===== src/rtl/text_pkg.sv =====
// Shared widths, cursor-style encodings, the character-attribute record and
// the per-pixel shading rule used by the text renderer.
package text_pkg;

    localparam int DEF_COLOR_BITS    = 3;
    localparam int DEF_CHAR_WIDTH    = 8;
    localparam int DEF_BLINK_FRAMES  = 32;
    localparam int DEF_CURSOR_FRAMES = 16;

    localparam int CURSOR_BLOCK     = 0;
    localparam int CURSOR_UNDERLINE = 1;

    typedef struct packed {
        logic [DEF_COLOR_BITS-1:0] fg;
        logic [DEF_COLOR_BITS-1:0] bg;
        logic                      blink;
        logic                      invert;
        logic                      cursor_here;
    } char_attr_t;

    // Ordering matters: blink blanks first, invert flips, the cursor goes on top.
    function automatic logic shade_pixel(
        input logic raw,
        input logic blink,
        input logic blink_phase,
        input logic invert,
        input logic cursor_here,
        input logic cursor_phase,
        input logic last_row,
        input logic underline
    );
        logic p;
        p = raw;
        if (blink && !blink_phase) begin
            p = 1'b0;
        end
        if (invert) begin
            p = ~p;
        end
        if (cursor_here && cursor_phase) begin
            if (underline) begin
                if (last_row) begin
                    p = 1'b1;
                end
            end else begin
                p = ~p;
            end
        end
        return p;
    endfunction

endpackage


===== src/rtl/phase_divider.sv =====
// Frame-tick divider: toggles a visibility phase every N ticks, starting visible.
module phase_divider #(
    parameter int N = 1
) (
    input  logic clk,
    input  logic reset_button,
    input  logic tick,
    output logic phase
);

    localparam int CW = (N > 1) ? $clog2(N) : 1;
    localparam logic [CW-1:0] LAST = CW'(N - 1);

    logic [CW-1:0] count_reg;
    logic          phase_reg;

    always_ff @(posedge clk or negedge reset_button) begin
        if (!reset_button) begin
            count_reg <= '0;
            phase_reg <= 1'b1;
        end else if (tick) begin
            if (count_reg == LAST) begin
                count_reg <= '0;
                phase_reg <= ~phase_reg;
            end else begin
                count_reg <= count_reg + 1'b1;
            end
        end
    end

    assign phase = phase_reg;

endmodule


===== src/rtl/text_renderer.sv =====
// Character-cell pixel renderer: latches one glyph row plus attributes per
// character and turns the selected column into a registered DAC colour.
module text_renderer
    import text_pkg::*;
#(
    parameter int  COLOR_BITS    = DEF_COLOR_BITS,
    parameter int  CHAR_WIDTH    = DEF_CHAR_WIDTH,
    parameter int  BLINK_FRAMES  = DEF_BLINK_FRAMES,
    parameter int  CURSOR_FRAMES = DEF_CURSOR_FRAMES,
    parameter int  CURSOR_MODE   = CURSOR_BLOCK,
    localparam int XW            = (CHAR_WIDTH > 1) ? $clog2(CHAR_WIDTH) : 1
) (
    input  logic                  clk,
    input  logic                  reset_button,
    input  logic                  load_char,
    input  logic [CHAR_WIDTH-1:0] row_pixels,
    input  logic [COLOR_BITS-1:0] foreground,
    input  logic [COLOR_BITS-1:0] background,
    input  logic                  blink,
    input  logic                  invert,
    input  logic                  cursor_here,
    input  logic                  last_row,
    input  logic [XW-1:0]         xchar,
    input  logic                  drawing,
    input  logic                  frame_start,
    output logic [COLOR_BITS-1:0] dac,
    output logic                  blink_phase,
    output logic                  cursor_phase
);

    localparam logic UNDERLINE = (CURSOR_MODE == CURSOR_UNDERLINE);

    logic [CHAR_WIDTH-1:0] row_reg;
    logic [COLOR_BITS-1:0] fg_reg;
    logic [COLOR_BITS-1:0] bg_reg;
    logic                  blink_reg;
    logic                  invert_reg;
    logic                  cursor_reg;
    logic                  last_row_reg;

    logic                  raw_pixel;
    logic                  pixel_next;
    logic [COLOR_BITS-1:0] color_next;
    logic [COLOR_BITS-1:0] dac_reg;

    // The incoming character only becomes active after this edge, so the
    // pixel produced in a load cycle still belongs to the previous character.
    always_ff @(posedge clk or negedge reset_button) begin
        if (!reset_button) begin
            row_reg      <= '0;
            fg_reg       <= '0;
            bg_reg       <= '0;
            blink_reg    <= 1'b0;
            invert_reg   <= 1'b0;
            cursor_reg   <= 1'b0;
            last_row_reg <= 1'b0;
        end else if (load_char) begin
            row_reg      <= row_pixels;
            fg_reg       <= foreground;
            bg_reg       <= background;
            blink_reg    <= blink;
            invert_reg   <= invert;
            cursor_reg   <= cursor_here;
            last_row_reg <= last_row;
        end
    end

    phase_divider #(
        .N (BLINK_FRAMES)
    ) u_blink_div (
        .clk          (clk),
        .reset_button (reset_button),
        .tick         (frame_start),
        .phase        (blink_phase)
    );

    phase_divider #(
        .N (CURSOR_FRAMES)
    ) u_cursor_div (
        .clk          (clk),
        .reset_button (reset_button),
        .tick         (frame_start),
        .phase        (cursor_phase)
    );

    // Columns past the glyph width (non power-of-two cells) read as unlit.
    always_comb begin
        raw_pixel = 1'b0;
        if (int'(xchar) < CHAR_WIDTH) begin
            raw_pixel = row_reg[xchar];
        end
    end

    always_comb begin
        pixel_next = shade_pixel(raw_pixel, blink_reg, blink_phase, invert_reg,
                                 cursor_reg, cursor_phase, last_row_reg, UNDERLINE);
    end

    genvar gi;
    generate
        for (gi = 0; gi < COLOR_BITS; gi++) begin : g_color
            assign color_next[gi] = drawing & (pixel_next ? fg_reg[gi] : bg_reg[gi]);
        end
    endgenerate

    always_ff @(posedge clk or negedge reset_button) begin
        if (!reset_button) begin
            dac_reg <= '0;
        end else begin
            dac_reg <= color_next;
        end
    end

    assign dac = dac_reg;

endmodule


===== config.mk =====
export PLATFORM = asap7
export DESIGN_NAME = text_renderer
export DESIGN_NICKNAME = d
export VERILOG_FILES = /design/src/rtl/text_pkg.sv /design/src/rtl/phase_divider.sv /design/src/rtl/text_renderer.sv
export SDC_FILE = /design/constraint.sdc
export NUM_CORES = 1
export LEC_CHECK = 0
export BUFFER_PORTS_ARGS = -buffer_cell BUFx2_ASAP7_75t_R
export CELL_PAD_IN_SITES_DETAIL_PLACEMENT = 1
export CELL_PAD_IN_SITES_GLOBAL_PLACEMENT = 1
export CORE_MARGIN = 1.2
export CORE_UTILIZATION = 44
export CORNER = WC
export CTS_CLUSTER_SIZE = 20
export DETAILED_ROUTE_END_ITERATION = 7
export HOLD_SLACK_MARGIN = 10.0
export PLACE_DENSITY = 0.9
export SYNTH_ARGS = -nofsm -noshare
export SYNTH_HDL_FRONTEND = slang
export SYNTH_SLANG_ARGS = --single-unit

===== constraint.sdc =====
# times in ps, capacitances in fF
create_clock -name clk -period 360 [get_ports clk]
set_input_delay 18 -clock clk [delete_from_list [all_inputs] [get_ports clk]]
set_output_delay 18 -clock clk [all_outputs]
set_load 10 [all_outputs]

## Word-level counts from Yosys, hierarchy flattened

Index checks and enable logic that the tools add are counted.

| word-level totals | value |
|---|---|
| register bits after elaboration | 31 |
| latch bits | 0 |
| memory bits (writable) | 0 |
| bits in read-only memories | 0 |
| bits of input ports | 26 |
| output and inout bits | 5 |
| word-level logic and storage cells | 38 |
| memories kept | 0 |

| operators by class | value |
|---|---|
| add/sub/neg operators | 2 |
| multiply operators | 0 |
| divide/modulo/power cells | 0 |
| order comparisons | 1 |
| equal/unequal tests | 2 |
| shift operators | 0 |
| mux-type cells | 10 |
| bitwise operators | 7 |
| reduce and logical (&&, ||, !) cells | 5 |

Operator list:

| kind | number |
|---|---|
| $mux W1 | 7 |
| $add A5 B1 Y5 const B | 1 |
| $eq A5 B5 Y1 const B | 1 |
| $mux W5 | 1 |
| $add A4 B1 Y4 const B | 1 |
| $eq A4 B4 Y1 const B | 1 |
| $lt A3 B4 Y1 const B | 1 |
| $mux W4 | 1 |
| $not A1 Y1 | 4 |
| $reduce_and A2 Y1 | 2 |
| $and A1 B1 Y1 | 3 |
| $bmux W1 S3 | 1 |
| $logic_and A1 B1 Y1 | 2 |
| $logic_not A1 Y1 | 1 |

## Logic depth before layout (Yosys ltp)

Gate-level depths: netlist (run 1).

| logic depth | value |
|---|---|
| depth after elaboration | 9 |
| depth in mapped cells | 6 |
| gate-level depth less buffers | 6 |

## By module

From an unflattened synthesis (run 1), not the netlist that was laid out.

| unflattened totals | value |
|---|---|
| cells, all modules | 145 |
| area total of the unflattened synthesis | 21.943 µm² |

By module, submodules not included:

| module | instances | cells an instance | area an instance (µm²) | sequential area each (µm²) |
|---|---|---|---|---|
| text_renderer | 1 | 107 | 14.784 | 7.582 |
| phase_divider at u_blink_div | 1 | 21 | 3.937 | 2.274 |
| phase_divider at u_cursor_div | 1 | 17 | 3.222 | 1.895 |

## Least setup slack after synthesis (run 1)

OpenSTA, ideal clock, no wires.

| path | value |
|---|---|
| kind | reg2reg |
| start point | register row_reg[7] |
| end point | register dac_reg[0] (netlist: dac[0]) |
| library setup time | 12.0 ps |
| data arrival time | 325.6 ps |
| data required time | 348.0 ps |
| setup slack | 22.4 ps |
| cell stages (with the launch flop) | 7 |
| path buffers | 0 |
| clock period less this slack | 337.6 ps |
| cell sequence | DFFASRHQNx1 -> NAND2x1 -> OA211x2 -> AO21x1 -> OA211x2 -> AO21x1 -> AO22x2 |

| between the ends | value |
|---|---|
| word-level cells in the longest chain between the ends | 9 |

Ends and longest elaborated chain:

| what | line | source |
|---|---|---|
| start: declaration | text_renderer.sv:33 | `logic [CHAR_WIDTH-1:0] row_reg;` |
| start signal: assignment | text_renderer.sv:58 | `row_reg <= row_pixels;` |
| $bmux W1 S3 * | text_renderer.sv:90 | `raw_pixel = row_reg[xchar];` |
| $mux W1 (not written as such) * | text_renderer.sv:90 |  |
| $mux W1 * | text_pkg.sv:34 | `if (blink && !blink_phase) begin` |
| $not A1 Y1 | text_pkg.sv:38 | `p = ~p;` |
| $mux W1 * | text_pkg.sv:37 | `if (invert) begin` |
| $not A1 Y1 | text_pkg.sv:46 | `p = ~p;` |
| $mux W1 * | text_pkg.sv:40 | `if (cursor_here && cursor_phase) begin` |
| $mux W1 * | text_renderer.sv:102 | `assign color_next[gi] = drawing & (pixel_next ? fg_reg[gi] : bg_reg[gi]);` |
| $and A1 B1 Y1 * | text_renderer.sv:102 |  |
| named net color_next[0] | text_renderer.sv:43 | `logic [COLOR_BITS-1:0] color_next;` |
| end signal: assignment | text_renderer.sv:110 | `dac_reg <= color_next;` |
| end: declaration | text_renderer.sv:44 | `logic [COLOR_BITS-1:0] dac_reg;` |

The timed path passes the listed nets; every way through them passes the cells marked *. The select of a mux whose other input is x is not followed.
A chain may end at the register's enable or synchronous reset.

## Worst setup path after layout (run 1)

| path | value |
|---|---|
| start point | register row_reg[7] |
| end point | register dac_reg[2] (netlist: dac[2]) |

Same word-level chain as after synthesis.

==> results.sh, run 1 <==
export IMPL_run_status="finished clean"
export IMPL_timing_critical_path_buf_inv=0
export IMPL_fillers=366
export IMPL_die_w_um=9.33
export IMPL_1st_iter_drt_viols=40
export IMPL_core_um2=46.3
export IMPL_wl_m2_um=161
export IMPL_cts_inserted_buffers=5
export IMPL_setup_reg_to_reg_worst_slack_ps=7
export IMPL_worst_ep_arrival_time_ps=425
export IMPL_tritoncts="done"
export IMPL_drtPass1Iterations=2
export IMPL_final_setup_worst_slack_ps=6.53
export IMPL_multi_input_area_um2=8.34
export IMPL_vias_in_the_first_global_route=1620
export IMPL_data_required_critical_path_ps=431
export IMPL_syn_inst=136
export IMPL_layout_cells_non_filler=295
export IMPL_final_antenna_net_count=0
export IMPL_routed_wl_m3_um=244
export IMPL_io_buffers=29
export IMPL_cts_num_sinks=31
export IMPL_post_place_ws_ps=13.6
export IMPL_synth_area_um2=21.1
export IMPL_tightest_slew_ps=143
export IMPL_worst_skew_pair_late_latency_ps=77
export IMPL_setup_worst_path_end_class="flop"
export IMPL_floorplan_die_area_um2=87.1
export IMPL_detail_route_drc_violations=0
export IMPL_worst_setup_hold_path_clk_slew_ps=46
export IMPL_grt_usage=0.0676
export IMPL_post_place_cells=245
export IMPL_timing_final_hold_violations=0
export IMPL_sum_of_net_half_perimeters_after_detailed_placement_um=315
export IMPL_power_ir_vdd_worst_mv=1.88
export IMPL_finish_net_count=270
export IMPL_critPathSlowestCell="DFFASRHQNx1_ASAP7_75t_R"
export IMPL_cts_htree_levels=2
export IMPL_timing_rr_end="dac[2]"
export IMPL_critical_path_peak_fanout=3
export IMPL_final_common_cell="BUFx2_ASAP7_75t_R"
export IMPL_critical_path_max_stage_delay_ps=103
export IMPL_n_antenna_cell=0
export IMPL_vias=1551
export IMPL_reg2reg_from="row_reg[7]"
export IMPL_wire_length_of_the_first_global_routing_pass_um=744
export IMPL_whs_ps=13.3
export IMPL_cts_root_buffer_cell="BUFx2_ASAP7_75t_R"
export IMPL_routed_wirelength_um=457
export IMPL_route_detailed_vias_per_inst=5.26
export IMPL_cp_top_family="compound AO/OA/AOI/OAI gates"
export IMPL_yosys_cell_types_count=17
export IMPL_m4_wl_um=29
export IMPL_total_leakage_power_nw=263
export IMPL_area_growth_syn_to_fin_pct=41.4
export IMPL_ys_ff_latch=31
export IMPL_setup_viol=0
export IMPL_grt_max_degree=21
export IMPL_layout_common_cells="79 x BUFx2_ASAP7_75t_R, 31 x DFFASRHQNx1_ASAP7_75t_R, 31 x TIEHIx1_ASAP7_75t_R"
export IMPL_post_cts_resized_instances=0
export IMPL_hp_class="input pin to async pin"
export IMPL_placedInstanceArea_um2=26.0
export IMPL_regArea_um2=11.8
export IMPL_reg2regPathDepth=6
export IMPL_fmax_mhz=2830
export IMPL_clock_tree_buffer_depth=2
export IMPL_fp_row_count=25
export IMPL_setup_worst_path_start="row_reg[7]"
export IMPL_max_slew_margin=0.553
export IMPL_setup_repair_after_global_routing_missed_its_margin="yes"
export IMPL_post_route_min_period_ps=353
export IMPL_finClkSkew_ps=8.52
export IMPL_finalInstanceArea_um2=29.9
export IMPL_timing_setup_critical_path_class="flop to flop"
export IMPL_power_density_cell_area_nw_per_um2=9130
export IMPL_maxCapViolations=0
export IMPL_crit_path_cell_trace="NAND2x1, OA211x2, AO21x1, OA211x2, AO21x1, AO22x2"
export IMPL_boundaryPins=31
export IMPL_number_of_pins_with_negative_max_slew_slack_in_the_final_report=0
export IMPL_finalWeightedCongestion=0.495
export IMPL_share_of_the_yosys_chip_area_belonging_to_registers=0.556
export IMPL_setup_worst_path_start_class="flop"
export IMPL_synthesis_yosys_warnings=1
export IMPL_initial_core_util=0.457
export IMPL_post_route_cells_drive_above_1_share=0.469
export IMPL_grt_overflow_total=0
export IMPL_final_cycle_utilization_of_the_critical_path=0.982
export IMPL_synth_avg_cell_area_um2=0.155
export IMPL_detail_route_wl_per_cell_um=1.55
export IMPL_largest_register_ff_count=8
export IMPL_die_height_um=9.33
==> cells by family after synthesis <==
| kind of cell | after synthesis | synth area share |
|---|---|---|
| compound gates | 32 | 0.152 |
| xor+xnor | 9 | 0.0683 |
| buf+inv | 21 | 0.0476 |
| flops | 31 | 0.556 |
| other cells | 1 | 0.00207 |
| simple gates | 42 | 0.174 |
==> tightest hold or removal path, cell delays in order <==
cell and delay (ps):
BUFx2_ASAP7_75t_R 19, BUFx2_ASAP7_75t_R 23, BUFx2_ASAP7_75t_R 28, BUFx2_ASAP7_75t_R 51
==> synthesized netlist by cell type <==
library cell | number | share of area
AND2x2_ASAP7_75t_R | 17 | 0.070
AO21x1_ASAP7_75t_R | 20 | 0.083
AO22x2_ASAP7_75t_R | 3 | 0.021
AO32x1_ASAP7_75t_R | 1 | 0.0055
BUFx2_ASAP7_75t_R | 3 | 0.010
DFFASRHQNx1_ASAP7_75t_R | 31 | 0.56
INVx1_ASAP7_75t_R | 18 | 0.037
NAND2x1_ASAP7_75t_R | 5 | 0.021
NOR2x1_ASAP7_75t_R | 15 | 0.062
OA211x2_ASAP7_75t_R | 2 | 0.011
OA21x2_ASAP7_75t_R | 1 | 0.0048
OAI21x1_ASAP7_75t_R | 5 | 0.028
OR2x2_ASAP7_75t_R | 1 | 0.0041
OR3x1_ASAP7_75t_R | 4 | 0.017
TIEHIx1_ASAP7_75t_R | 1 | 0.0021
XNOR2x2_ASAP7_75t_R | 5 | 0.038
XOR2x2_ASAP7_75t_R | 4 | 0.030
==> metrics by stage <==
stage	setup TNS [ps]	util	total power, mW
after global placement	0	0.562	0.207
after CTS	0	0.635	0.271
after detailed placement	0	0.562	0.211
final	0	0.646	0.273
after floorplan	0	-	0.191
after global routing	-15.4	0.646	0.283
==> layer usage <==
| metal | track usage | share of wire | up-vias |
|---|---|---|---|
| M7 | 0 | 0 | - |
| M6 | 0 | 0 | 0 |
| M5 | 0.0301 | 0.048 | 0 |
| M4 | 0.0266 | 0.063 | 25 |
| M3 | 0.146 | 0.53 | 70 |
| M2 | 0.126 | 0.35 | 843 |
| M1 | - | - | 613 |
==> power breakdown <==
part / internal [mW] / total, mW / switching, mW
logic: 0.0509 / 0.102 / 0.0509
clock network: 0.0284 / 0.0560 / 0.0276
registers: 0.0994 / 0.115 / 0.0157
total: 0.179 / 0.273 / 0.0942
==> what timing repair did <==
item	4_1_cts	5_1_grt
setup endpoints to repair	0	3
hold endpoints to repair	42	4
setup buffers	0	3
hold buffers	35	4
==> how the worst max path moves through the flow <==
stage               endpoint  slack [ps]  depth (start not counted)
global placement      dac[0]          16                          6
global route          dac[2]          -6                          6
CTS                   dac[2]           2                          6
finish                dac[2]           7                          6
floorplan             dac[0]          22                          6
detailed placement    dac[0]          14                          6
==> cell type report <==
| type | count | area share |
|---|---|---|
| clock buffer | 7 | 0.0249 |
| clock inverter | 1 | 0.00244 |
| inverter | 18 | 0.0263 |
| multi-input combinational | 83 | 0.279 |
| sequential | 31 | 0.393 |
| tap | 50 | 0.0488 |
| tie | 31 | 0.0453 |
| timing repair buffer | 74 | 0.180 |
(Power assumes the default switching activity.)
==> inputs of run 2 (changes only) <==
Settings changed: CORE_ASPECT_RATIO from default to 0.7, PLACE_DENSITY 0.9 to 0.84, SKIP_CTS_REPAIR_TIMING from default to 1.
==> results.sh, run 2 (same netlist as run 1, synthesis figures left out) <==
export IMPL_n_antenna_cell=0
export IMPL_timing_rr_end="dac[1]"
export IMPL_cts_htree_levels=2
export IMPL_layout_common_cells="75 x BUFx2_ASAP7_75t_R, 31 x DFFASRHQNx1_ASAP7_75t_R, 31 x TIEHIx1_ASAP7_75t_R"
export IMPL_worst_setup_hold_path_clk_slew_ps=50
export IMPL_setup_reg_to_reg_worst_slack_ps=3
export IMPL_detail_route_drc_violations=0
export IMPL_drtPass1Iterations=2
export IMPL_final_setup_worst_slack_ps=3.40
export IMPL_floorplan_die_area_um2=87.6
export IMPL_routed_wl_m3_um=258
export IMPL_post_route_cells_drive_above_1_share=0.461
export IMPL_critical_path_peak_fanout=3
export IMPL_share_seq_of_total_power=0.421
export IMPL_vias_in_the_first_global_route=1473
export IMPL_core_um2=44.3
export IMPL_vias=1600
export IMPL_max_slew_margin=0.359
export IMPL_setup_worst_path_end_class="flop"
export IMPL_total_leakage_power_nw=258
export IMPL_tritoncts="done"
export IMPL_final_common_cell="BUFx2_ASAP7_75t_R"
export IMPL_number_of_pins_with_negative_max_slew_slack_in_the_final_report=0
export IMPL_grt_overflow_total=0
export IMPL_wl_m2_um=174
export IMPL_area_growth_syn_to_fin_pct=38.7
export IMPL_wire_length_of_the_first_global_routing_pass_um=669
export IMPL_reg2regPathDepth=6
export IMPL_power_density_cell_area_nw_per_um2=9360
export IMPL_data_required_critical_path_ps=406
export IMPL_tightest_slew_ps=205
export IMPL_worst_ep_arrival_time_ps=403
export IMPL_p_sw_mw=0.0958
export IMPL_cts_inserted_buffers=5
export IMPL_final_cycle_utilization_of_the_critical_path=0.991
export IMPL_1st_iter_drt_viols=38
export IMPL_layout_cells_non_filler=281
export IMPL_die_height_um=8.20
export IMPL_timing_final_hold_violations=0
export IMPL_power_ir_vdd_worst_mv=3.56
export IMPL_grt_max_degree=32
export IMPL_min_delay_worst_endpoint="row_reg[4]"
export IMPL_setup_repair_after_global_routing_missed_its_margin="yes"
export IMPL_fp_row_count=20
export IMPL_reg2reg_from="u_cursor_div.phase"
export IMPL_post_place_cells=234
export IMPL_sum_of_net_half_perimeters_after_detailed_placement_um=315
export IMPL_boundaryPins=31
export IMPL_die_w_um=10.7
export IMPL_worst_skew_pair_late_latency_ps=76
export IMPL_fin_util=0.662
export IMPL_cts_root_buffer_cell="BUFx2_ASAP7_75t_R"
export IMPL_power_internal_mw=0.178
export IMPL_whs_ps=14.7
export IMPL_post_route_min_period_ps=357
export IMPL_critical_path_max_stage_delay_ps=108
export IMPL_setup_worst_path_start_class="flop"
export IMPL_finish_net_count=266
export IMPL_final_antenna_net_count=0
export IMPL_timing_hold_worst_start="row_pixels[4]"
export IMPL_routed_wirelength_um=507
export IMPL_hp_class="input pin to flop"
export IMPL_cell_depth_of_the_worst_min_delay_path=4
export IMPL_largest_register_ff_count=8
export IMPL_fmax_mhz=2800
export IMPL_finalWeightedCongestion=0.540
export IMPL_detail_route_wl_per_cell_um=1.80
export IMPL_setup_viol=0
export IMPL_crit_path_cell_trace="NOR2x1, XNOR2x2, NOR2x1, OA211x2, AO21x1, AO22x2"
export IMPL_clock_tree_buffer_depth=2
export IMPL_maxCapViolations=0
export IMPL_grt_usage=0.0603
export IMPL_switching_share=0.349
export IMPL_m4_wl_um=46
export IMPL_timing_setup_critical_path_class="flop to flop"
export IMPL_initial_core_util=0.477
export IMPL_post_place_ws_ps=11.9
export IMPL_critPathSlowestCell="DFFASRHQNx1_ASAP7_75t_R"
export IMPL_critical_path_most_common_cell="NOR2x1_ASAP7_75t_R"
export IMPL_io_buffers=29
export IMPL_route_detailed_vias_per_inst=5.69
export IMPL_finClkSkew_ps=8.94
export IMPL_cts_num_sinks=31
export IMPL_pwr_share_comb=0.374
export IMPL_run_status="finished clean"
export IMPL_power_clock_fraction=0.205
run 2: changes by cell type in the layout (fill, tap and decap cells not counted):
cell               delta
BUFx2_ASAP7_75t_R     -4
run 2: area by class of cell:
cell class,count,area [µm²]
fill,352,15.0
timing repair buffer,70,5.10
clock inverter,1,0.0729
tie,31,1.36
inverter,18,0.787
sequential,31,11.8
clock buffer,7,0.744
multi-input combinational,83,8.34
tap,40,1.17
run 2: worst max-delay path, delay by kind of cell, from the launching register on:
family | cells | cell delay [ps]
compound gates | 3 | 110
xor+xnor | 1 | 65
flops | 1 | 108
simple gates | 2 | 44
run 2: power groups by stage:
stage               logic (mW)  clock network [mW]  registers [mW]
finish                   0.103              0.0563           0.116
global route             0.107              0.0590           0.118
CTS                     0.0940              0.0562           0.115
detailed placement      0.0936                   0           0.117
global placement        0.0913                   0           0.116
floorplan               0.0757                   0           0.116
run 2: worst max path at each step:
stage,startpoint,endpoint,slack (ps),cells past startpoint
3_3_place_gp,row_reg[7],dac[1],14,6
3_5_place_dp,row_reg[7],dac[1],12,6
2_1_floorplan,row_reg[7],dac[0],22,6
5_1_grt,cursor_reg,dac[1],-9,6
4_1_cts,row_reg[7],dac[1],4,6
6_report,u_cursor_div.phase,dac[1],3,6
run 2: layer usage:
metal	up-vias	global-route usage	share of wire
M7	-	0	0
M6	0	0	0
M5	0	0.0309	0.051
M4	21	0.0209	0.091
M3	110	0.122	0.51
M2	864	0.123	0.34
M1	605	-	-
run 2: per-stage QoR:
| step | TNS [ps] | cell area (µm²) | total power [mW] |
|---|---|---|---|
| after floorplan | 0 | 22.5 | 0.191 |
| after global placement | 0 | 25.7 | 0.208 |
| after CTS | 0 | 26.5 | 0.266 |
| after detailed placement | 0 | 25.7 | 0.211 |
| final | 0 | 29.3 | 0.274 |
| after global routing | -23.2 | 29.3 | 0.284 |
==> inputs of run 3 (changes only) <==
--- a/config.mk
+++ b/config.mk
@@ -21,2 +21,3 @@
 export SYNTH_HDL_FRONTEND = slang
 export SYNTH_SLANG_ARGS = --single-unit
+export TNS_END_PERCENT = 5
==> constraint.sdc (replaced) <==
# times in ps, capacitances in fF
create_clock -name clk -period 360 [get_ports clk]
set_input_delay 72 -clock clk [delete_from_list [all_inputs] [get_ports clk]]
set_output_delay 72 -clock clk [all_outputs]
set_load 10 [all_outputs]
==> results.sh, run 3 (same netlist as run 1, synthesis figures left out) <==
export IMPL_run_status="finished clean"
export IMPL_post_route_cells_drive_above_1_share=0.378
export IMPL_maxCapViolations=0
export IMPL_die_w_um=10.7
export IMPL_core_um2=44.3
export IMPL_finalInstanceArea_um2=26.9
export IMPL_cts_root_buffer_cell="BUFx2_ASAP7_75t_R"
export IMPL_share_seq_of_total_power=0.442
export IMPL_tightest_slew_ps=178
export IMPL_sum_of_net_half_perimeters_after_detailed_placement_um=310
export IMPL_fmax_mhz=2780
export IMPL_hp_class="input pin to flop"
export IMPL_n_antenna_cell=0
export IMPL_power_clock_fraction=0.188
export IMPL_floorplan_die_area_um2=87.6
export IMPL_worst_ep_arrival_time_ps=425
export IMPL_finClkSkew_ps=8.15
export IMPL_post_place_cells=241
export IMPL_vias_in_the_first_global_route=1476
export IMPL_grt_usage=0.0587
export IMPL_total_leakage_power_nw=228
export IMPL_detail_route_wl_per_cell_um=1.55
export IMPL_p_sw_mw=0.0883
export IMPL_1st_iter_drt_viols=14
export IMPL_worst_skew_pair_late_latency_ps=73
export IMPL_tritoncts="done"
export IMPL_detail_route_drc_violations=0
export IMPL_cts_htree_levels=2
export IMPL_max_slew_margin=0.443
export IMPL_setup_worst_path_end_class="flop"
export IMPL_drtPass1Iterations=3
export IMPL_final_antenna_net_count=0
export IMPL_fin_util=0.608
export IMPL_setup_viol=0
export IMPL_worst_setup_hold_path_clk_slew_ps=44
export IMPL_final_common_cell="BUFx2_ASAP7_75t_R"
export IMPL_timing_final_hold_violations=0
export IMPL_io_buffers=29
export IMPL_vias=1378
export IMPL_finalWeightedCongestion=0.550
export IMPL_cts_num_sinks=31
export IMPL_placedInstanceArea_um2=26.2
export IMPL_cts_inserted_buffers=5
export IMPL_grt_overflow_total=0
export IMPL_data_required_critical_path_ps=425
export IMPL_boundaryPins=31
export IMPL_post_place_ws_ps=-15.6
export IMPL_timing_setup_critical_path_class="flop to flop"
export IMPL_die_height_um=8.20
export IMPL_power_ir_vdd_worst_mv=3.43
export IMPL_final_setup_worst_slack_ps=0.397
export IMPL_initial_core_util=0.477
export IMPL_fp_row_count=20
export IMPL_pwr_share_comb=0.370
export IMPL_area_growth_syn_to_fin_pct=27.4
export IMPL_critical_path_peak_fanout=3
export IMPL_layout_common_cells="41 x BUFx2_ASAP7_75t_R, 31 x DFFASRHQNx1_ASAP7_75t_R, 31 x TIEHIx1_ASAP7_75t_R"
export IMPL_setup_worst_path_start_class="flop"
export IMPL_wire_length_of_the_first_global_routing_pass_um=644
export IMPL_layout_cells_non_filler=249
export IMPL_grt_max_degree=27
export IMPL_switching_share=0.339
export IMPL_route_detailed_vias_per_inst=5.53
export IMPL_power_density_cell_area_nw_per_um2=9670
export IMPL_whs_ps=20.4
export IMPL_setup_repair_after_global_routing_missed_its_margin="yes"
export IMPL_number_of_pins_with_negative_max_slew_slack_in_the_final_report=0
export IMPL_clock_tree_buffer_depth=2
export IMPL_power_internal_mw=0.172
export IMPL_post_route_min_period_ps=360
export IMPL_largest_register_ff_count=8
export IMPL_routed_wirelength_um=387
export IMPL_final_cycle_utilization_of_the_critical_path=0.999
export IMPL_finish_net_count=234
run 3: path summary, 6_finish.rpt:
check	startpoint	to	slack, ps	depth (start not counted)
worst max-delay path	row_reg[7]	dac[2]	0.4	6
worst min-delay path	row_pixels[0]	row_reg[0]	20	2
worst max register to register	row_reg[7]	dac[2]	0.4	6
worst min register to register	bg_reg[2]	bg_reg[2]	102	2
max in group asynchronous	reset_button	u_blink_div.count_reg[1]	217	2
min in group asynchronous	reset_button	row_reg[7]	21	1
run 3: final cells by class:
| class | instances | area [µm²] |
|---|---|---|
| multi-input combinational | 83 | 8.34 |
| fill | 334 | 17.4 |
| timing repair buffer | 38 | 2.83 |
| clock buffer | 8 | 0.714 |
| tie | 31 | 1.36 |
| tap | 40 | 1.17 |
| inverter | 18 | 0.787 |
| sequential | 31 | 11.8 |
run 3: critical path, cell delays in order (launching register included):
cell and delay [ps]:
DFFASRHQNx1_ASAP7_75t_R 102, NAND2x1_ASAP7_75t_R 19, OA211x2_ASAP7_75t_R 56, AO21x1_ASAP7_75t_R 41, OA211x2_ASAP7_75t_R 49, AO21x1_ASAP7_75t_R 42, AO22x2_ASAP7_75t_R 42
run 3: routing by layer:
metal  vias to the layer above  routed length [µm]  global-route usage
M6                           0                   0                   0
M7                           -                   0                   0
M2                         753                 153               0.123
M3                          61                 182               0.113
M5                           0                  22              0.0314
M4                          23                  29              0.0228
M1                         541                   -                   -
run 3: metrics by stage:
| stage | power (mW) | TNS [ps] |
|---|---|---|
| floorplan | 0.191 | 0 |
| global placement | 0.210 | -31.7 |
| detailed placement | 0.213 | -46.3 |
| CTS | 0.261 | 0 |
| global route | 0.271 | -4.86 |
| finish | 0.260 | 0 |
run 3: power by group through the flow:
stage | clock network [mW] | logic (mW) | registers (mW)
2_1_floorplan | 0 | 0.0757 | 0.116
3_3_place_gp | 0 | 0.0938 | 0.116
3_5_place_dp | 0 | 0.0957 | 0.117
4_1_cts | 0.0498 | 0.0958 | 0.115
5_1_grt | 0.0531 | 0.101 | 0.117
6_report | 0.0489 | 0.0963 | 0.115
